[src/rtl/ahb3lite_pkg.sv]
// rtl/ahb3lite_pkg.sv - shared AHB3-Lite bus types and slave state encoding
//
// Purpose: bus-level enums (HTRANS, HBURST, HRESP), the size/direction
// constants used by masters and slaves, and the memory slave FSM states.
// Ports: none (package).

package ahb3lite_pkg;

  typedef enum logic [1:0] {
    IDLE   = 2'b00,
    BUSY   = 2'b01,
    NONSEQ = 2'b10,
    SEQ    = 2'b11
  } HTRANS_state;

  typedef enum logic [2:0] {
    SINGLE = 3'b000,
    INCR   = 3'b001
  } HBURST_Type;

  typedef enum logic {
    OKAY  = 1'b0,
    ERROR = 1'b1
  } HRESP_state;

  localparam logic [2:0] WORD = 3'b010;
  localparam logic       READ = 1'b0;

  typedef enum logic [2:0] {
    S_IDLE = 3'd0,
    S_WAIT = 3'd1,
    S_DATA = 3'd2,
    S_ERR1 = 3'd3,
    S_ERR2 = 3'd4
  } slave_state;

endpackage

[src/rtl/ahb3lite_sram_1rw.sv]
// rtl/ahb3lite_sram_1rw.sv - word RAM with synchronous write and combinational read
//
// Purpose: backing store for the AHB memory slave. Contents are not reset.
// Ports:
//   clk   in  : write clock
//   we    in  : write enable, commits wdata to mem[waddr] at the rising edge
//   waddr in  : write word index
//   wdata in  : write data
//   raddr in  : read word index
//   rdata out : mem[raddr], combinational (the slave registers it)

module ahb3lite_sram_1rw #(
  parameter int DEPTH = 64,
  parameter int AW    = $clog2(DEPTH)
) (
  input  logic          clk,
  input  logic          we,
  input  logic [AW-1:0] waddr,
  input  logic [31:0]   wdata,
  input  logic [AW-1:0] raddr,
  output logic [31:0]   rdata
);

  logic [31:0] mem [DEPTH];

  always_ff @(posedge clk) begin
    if (we) begin
      mem[waddr] <= wdata;
    end
  end

  assign rdata = mem[raddr];

endmodule

[src/rtl/ahb3lite_slave_mem.sv]
// rtl/ahb3lite_slave_mem.sv - AHB3-Lite memory slave with wait states and ERROR response
//
// Purpose: decodes AHB address phases, checks legality, inserts WAIT_STATES
// HREADY-low cycles per OKAY transfer, serves word reads/writes from a RAM,
// and produces the two-cycle ERROR response for illegal accesses.
// Ports:
//   HCLK      in  : bus clock
//   HRESET    in  : asynchronous active-high reset
//   HSEL      in  : slave select
//   HADDR     in  : byte address
//   HTRANS    in  : transfer type
//   HWRITE    in  : 1 = write, 0 = read
//   HSIZE     in  : transfer size (word only)
//   HBURST    in  : burst type (informational)
//   HWDATA    in  : write data (data phase)
//   HREADY    out : slave ready / transfer complete
//   HRDATA    out : registered read data
//   HRDATA_En out : one-cycle strobe marking valid HRDATA
//   HRESP     out : OKAY / ERROR

module ahb3lite_slave_mem
  import ahb3lite_pkg::*;
#(
  parameter int          MEM_DEPTH   = 64,
  parameter logic [31:0] BASE_ADDR   = 32'h0000_0000,
  parameter int          WAIT_STATES = 0
) (
  input  logic        HCLK,
  input  logic        HRESET,
  input  logic        HSEL,
  input  logic [31:0] HADDR,
  input  HTRANS_state HTRANS,
  input  logic        HWRITE,
  input  logic [2:0]  HSIZE,
  input  HBURST_Type  HBURST,
  input  logic [31:0] HWDATA,
  output logic        HREADY,
  output logic [31:0] HRDATA,
  output logic        HRDATA_En,
  output HRESP_state  HRESP
);

  localparam int          AW        = $clog2(MEM_DEPTH);
  localparam logic [32:0] SPAN      = 33'(MEM_DEPTH * 4);
  localparam logic [3:0]  WAIT_LOAD = (WAIT_STATES > 0) ? 4'(WAIT_STATES - 1) : 4'd0;

  slave_state  state_q, state_d;
  logic [3:0]  cnt_q, cnt_d;
  logic [AW-1:0] idx_q, idx_d;
  logic        write_q, write_d;
  logic        hready_q, hready_d;
  HRESP_state  hresp_q, hresp_d;
  logic [31:0] hrdata_q, hrdata_d;
  logic        hrdata_en_q, hrdata_en_d;

  logic [32:0]   diff;
  logic          legal;
  logic          accept;
  logic [AW-1:0] addr_idx;
  logic          mem_we;
  logic          bypass;
  logic [AW-1:0] raddr;
  logic [31:0]   rdata;

  // 33-bit difference: an address below BASE_ADDR wraps to a value with
  // bit 32 set, which is always >= SPAN, so one compare covers both bounds.
  assign diff     = {1'b0, HADDR} - {1'b0, BASE_ADDR};
  assign legal    = (HSIZE == WORD) && (HADDR[1:0] == 2'b00) && (diff < SPAN);
  assign accept   = hready_q && HSEL && ((HTRANS == NONSEQ) || (HTRANS == SEQ));
  assign addr_idx = diff[AW+1:2];

  // Write of the transfer currently in its data phase commits at this edge.
  assign mem_we = (state_q == S_DATA) && write_q;
  // A read accepted in the same cycle as a write to the same word must see
  // the new data; the RAM only holds it after the edge.
  assign bypass = mem_we && (idx_q == addr_idx);
  // Waited reads fetch the latched index; zero-wait reads fetch the index
  // being accepted so the data is registered at the acceptance edge.
  assign raddr  = (state_q == S_WAIT) ? idx_q : addr_idx;

  ahb3lite_sram_1rw #(
    .DEPTH (MEM_DEPTH),
    .AW    (AW)
  ) u_sram (
    .clk   (HCLK),
    .we    (mem_we),
    .waddr (idx_q),
    .wdata (HWDATA),
    .raddr (raddr),
    .rdata (rdata)
  );

  always_comb begin
    state_d     = state_q;
    cnt_d       = cnt_q;
    idx_d       = idx_q;
    write_d     = write_q;
    hrdata_d    = hrdata_q;
    hrdata_en_d = 1'b0;

    case (state_q)
      S_WAIT: begin
        if (cnt_q == 4'd0) begin
          state_d = S_DATA;
          if (write_q == READ) begin
            hrdata_d    = rdata;
            hrdata_en_d = 1'b1;
          end
        end else begin
          cnt_d = cnt_q - 4'd1;
        end
      end
      S_ERR1: begin
        state_d = S_ERR2;
      end
      default: begin
        // S_IDLE, S_DATA, S_ERR2: HREADY is high, a new address phase may land.
        if (accept) begin
          if (legal) begin
            idx_d   = addr_idx;
            write_d = HWRITE;
            if (WAIT_STATES > 0) begin
              state_d = S_WAIT;
              cnt_d   = WAIT_LOAD;
            end else begin
              state_d = S_DATA;
              if (HWRITE == READ) begin
                hrdata_d    = bypass ? HWDATA : rdata;
                hrdata_en_d = 1'b1;
              end
            end
          end else begin
            state_d = S_ERR1;
          end
        end else begin
          state_d = S_IDLE;
        end
      end
    endcase

    hready_d = !((state_d == S_WAIT) || (state_d == S_ERR1));
    hresp_d  = ((state_d == S_ERR1) || (state_d == S_ERR2)) ? ERROR : OKAY;
  end

  always_ff @(posedge HCLK or posedge HRESET) begin
    if (HRESET) begin
      state_q     <= S_IDLE;
      cnt_q       <= 4'd0;
      idx_q       <= '0;
      write_q     <= 1'b0;
      hready_q    <= 1'b1;
      hresp_q     <= OKAY;
      hrdata_q    <= 32'd0;
      hrdata_en_q <= 1'b0;
    end else begin
      state_q     <= state_d;
      cnt_q       <= cnt_d;
      idx_q       <= idx_d;
      write_q     <= write_d;
      hready_q    <= hready_d;
      hresp_q     <= hresp_d;
      hrdata_q    <= hrdata_d;
      hrdata_en_q <= hrdata_en_d;
    end
  end

  assign HREADY    = hready_q;
  assign HRESP     = hresp_q;
  assign HRDATA    = hrdata_q;
  assign HRDATA_En = hrdata_en_q;

  // HBURST carries no behaviour here; bursts are served beat by beat.
  logic unused_ok;
  assign unused_ok = ^{HBURST, diff[1:0]};

endmodule

[config.mk]
export PLATFORM = ihp-sg13g2
export DESIGN_NAME = ahb3lite_slave_mem
export DESIGN_NICKNAME = d
export VERILOG_FILES = /design/src/rtl/ahb3lite_pkg.sv /design/src/rtl/ahb3lite_sram_1rw.sv /design/src/rtl/ahb3lite_slave_mem.sv
export SDC_FILE = /design/constraint.sdc
export NUM_CORES = 2
export LEC_CHECK = 0
export ABC_AREA = 0
export ABC_CLOCK_PERIOD_IN_PS = 1800
export BUFFER_PORTS_ARGS = -buffer_cell sg13g2_buf_2
export CORE_ASPECT_RATIO = 1.1
export CORE_MARGIN = 17
export CORE_UTILIZATION = 45
export CTS_CLUSTER_SIZE = 5
export DETAILED_ROUTE_END_ITERATION = 16
export GPL_ROUTABILITY_DRIVEN = 0
export PLACE_DENSITY = 0.61
export RECOVER_POWER = 50
export SYNTH_ARGS = -nofsm -noshare
export SYNTH_HDL_FRONTEND = slang
export SYNTH_SLANG_ARGS = --single-unit
[constraint.sdc]
create_clock -name HCLK -period 1.8 [get_ports HCLK]
set_input_delay 0.09 -clock HCLK [delete_from_list [all_inputs] [get_ports HCLK]]
set_output_delay 0.09 -clock HCLK [all_outputs]
set_load 0.01 [all_outputs]
==> run metrics <==
outcome finished, violations left; violations in the final reports max-fanout violations, negative setup slack; core area 0.399 mm²; Final period util 1.28; DRC errors left 0; max_slew headroom 0.813; maxcap violations 0; Worst Setup Start Kind flop; largest net degree at the start of global routing 17; clk_skew 0.0192 ns; CTS tree done; total number of vias 68000; fin cells 10766; area grow syn2layout 33.8%; initial antenna violation count 17; Sink Count 2097; vias per cell 6.32; share of the core filled with cells 0.605; DIE AREA 0.446 mm²; Design Power 134000 µW; fin. max-slew vios 0; Crit Path Category reg2reg; setup ws final -0.495 ns; Tap Count 0; Leak 12.1 µW; Placed Cells 10016; Inserted Clock Buffers 501; Synth cell types 41; Total GRT Usage 0.136; first-pass GRT wire length 668000 µm; die width 638 µm; multi-input logic area 0.0688 mm²; Hold WS 0.126 ns; Yosys reg bits 2097; Worst Tran Pin Value 0.470 ns; RSZ-0062 raised after global routing true; CP Data Required Time 2.15 ns; routed len/inst 45.2 µm; final worst path period need 2.30 ns; DP Wirelength 374000 µm; filler instances 18411; post-route ant nets 0; CP max FO 7; clk root buf buf_16; pre-CTS setup slack -1.01 ns; synthesized area per cell 26.1 µm²; Starting Density 0.452; First-pass DRT Iterations 5; Setup crit end kind flop; post-synthesis sequential area ratio 0.569; Yosys warning count 1; Critical Path AT 2.64 ns; PD cells 556 mW/mm²; worst hold path type in2reg; initial drt markers 4481; WL final 487000 µm; cells after synthesis 6924; worst vdd ir 16.9 mV; final hold viol count 0; Final #Nets 10808; number of global-route vias before repair 71679; die height 698 µm; GRT overflow 0; Top-Level Pins 111; H-tree levels 6; FP Rows 175; number of port buffers 106; internal reg-to-reg setup slack -0.50 ns; Max Root-Sink Buffers 4; max-fanout violation count 2; final setup fails 1522; fraction of layout cells with a size suffix above 1 0.184; Reg area 0.103 mm²; Worst-path clk slew 0.02 ns; worst skew pair latency 0.49 ns; Cell Area, Synth 0.181 mm²; ys flop type dfrbpq_1; Max Fclk 0.436 GHz
layout by cell type (no fill, tap or decap), types with 11 or more instances in the layout:
cell type / netlist / layout
mux2_1: 2076 / 2074
buf_4: 145 / 242
buf_2: 261 / 427
buf_1: 321 / 816
nor2b_2: 1 / 11
a21oi_1: 54 / 44
or2_1: 19 / 16
buf_16: 2 / 678
o21ai_1: 157 / 157
and4_1: 39 / 36
nand2b_1: 36 / 36
nor2b_1: 50 / 40
nand4_1: 64 / 64
nand2_2: 4 / 43
dlygate4sd3_1: 0 / 45
nand3_1: 102 / 102
buf_8: 110 / 419
nand2_1: 237 / 198
or4_1: 12 / 12
nor2_1: 166 / 105
nor4_1: 48 / 21
and2_1: 17 / 14
a22oi_1: 117 / 117
nor4_2: 7 / 34
a21oi_2: 2 / 12
dfrbpq_1: 2097 / 2094
nor2_2: 9 / 70
and3_1: 14 / 12
a21o_1: 20 / 20
inv_1: 87 / 86
nor3_1: 109 / 87
nand3b_1: 20 / 20
mux4_1: 449 / 449
tiehi: 1 / 2048
a221oi_1: 50 / 50
nor3_2: 3 / 25
where the power goes:
group,internal (µW),total [µW],switching [µW]
clock,42600,60300,17700
combinational,4920,9870,4950
sequential,63600,64100,443
total,111000,134000,23100
metrics by stage:
stage          cell area, µm²  TNS (ns)
2_1_floorplan          195000         0
3_3_place_gp           210000    -62.31
3_5_place_dp           210000    -93.46
4_1_cts                238000   -148.93
5_1_grt                242000   -257.77
6_report               242000    -92.25
per-layer routing:
layer	GRT usage	share of wire	wire length (µm)	up-vias
Metal4	0.0109	0.048	23500	79
Metal2	0.310	0.49	239000	32761
Metal1	-	-	-	33100
Metal5	0.00199	0.0046	2260	-
Metal3	0.229	0.46	222000	2060
state kept, by name (all words and copies together) (netlist names):
register and count:
write_q 1, HREADY 1, HRESP 1, HRDATA 32, HRDATA_En 1, idx_q 6
u_sram.mem 2048, state_q 3, cnt_q 4
critical path, stage by stage (launching register included):
cell and delay (ns):
dfrbpq_2 0.19, nand2b_2 0.16, buf_8 0.11, o21ai_1 0.15, nand2_2 0.15, buf_8 0.13
buf_4 0.09, buf_8 0.10, mux4_1 0.21, a22oi_1 0.15, o21ai_1 0.18, a221oi_1 0.26
buf_4 0.20, a221oi_1 0.06
Yosys cell counts, types with 36 or more instances:
cell	number	area (µm²)
nand2_1	237	1720
o21ai_1	157	1420
mux4_1	449	17100
buf_8	110	2590
nor3_1	109	989
dfrbpq_1	2097	103000
buf_2	261	2370
nor4_1	48	523
a221oi_1	50	726
nor2_1	166	1200
a22oi_1	117	1270
nand2b_1	36	327
a21oi_1	54	490
mux2_1	2076	37700
nand4_1	64	697
and4_1	39	566
buf_1	321	2330
nand3_1	102	925
inv_1	87	474
nor2b_1	50	454
buf_4	145	2100
cells by family (layout without fill, tap and decap cells):
group | after synthesis | after routing | synth area share
muxes | 2525 | 2525 | 0.303
DFF | 2097 | 2097 | 0.569
and+or+nand+nor | 967 | 967 | 0.0488
buffers and inverters | 928 | 2716 | 0.0553
AOI/OAI and AO/OA | 400 | 400 | 0.0232
xor gates and xnor gates | 6 | 6 | 0.000482
other | 1 | 2055 | 0.0000402
what timing repair did:
item | CTS | global route
pin swaps | 129 | 133
hold buffers | 45 | 0
setup endpoints to repair | 1340 | 2070
resized for setup | 319 | 293
endpoints found under the hold margin | 424 | 0
setup buffers | 99 | 100
cell type report:
cell class	count	share of cell area
tie	2048	0.0615
timing repair buffer	2097	0.127
antenna	7	0.000158
sequential	2097	0.425
multi-input combinational	3898	0.285
clock buffer	530	0.0994
inverter	89	0.00212
worst paths after layout:
path,start,end,depth (start not counted)
max,state_q[2],HRDATA[5],13
min,HWDATA[12],u_sram.mem[25][12],2
max reg2reg,state_q[2],HRDATA[5],13
min reg2reg,u_sram.mem[1][31],u_sram.mem[1][31],2
max in group asynchronous,HRESET,HRDATA[10],5
min in group asynchronous,HRESET,state_q[0],3
Note: power is estimated with default switching activity, not from simulation.
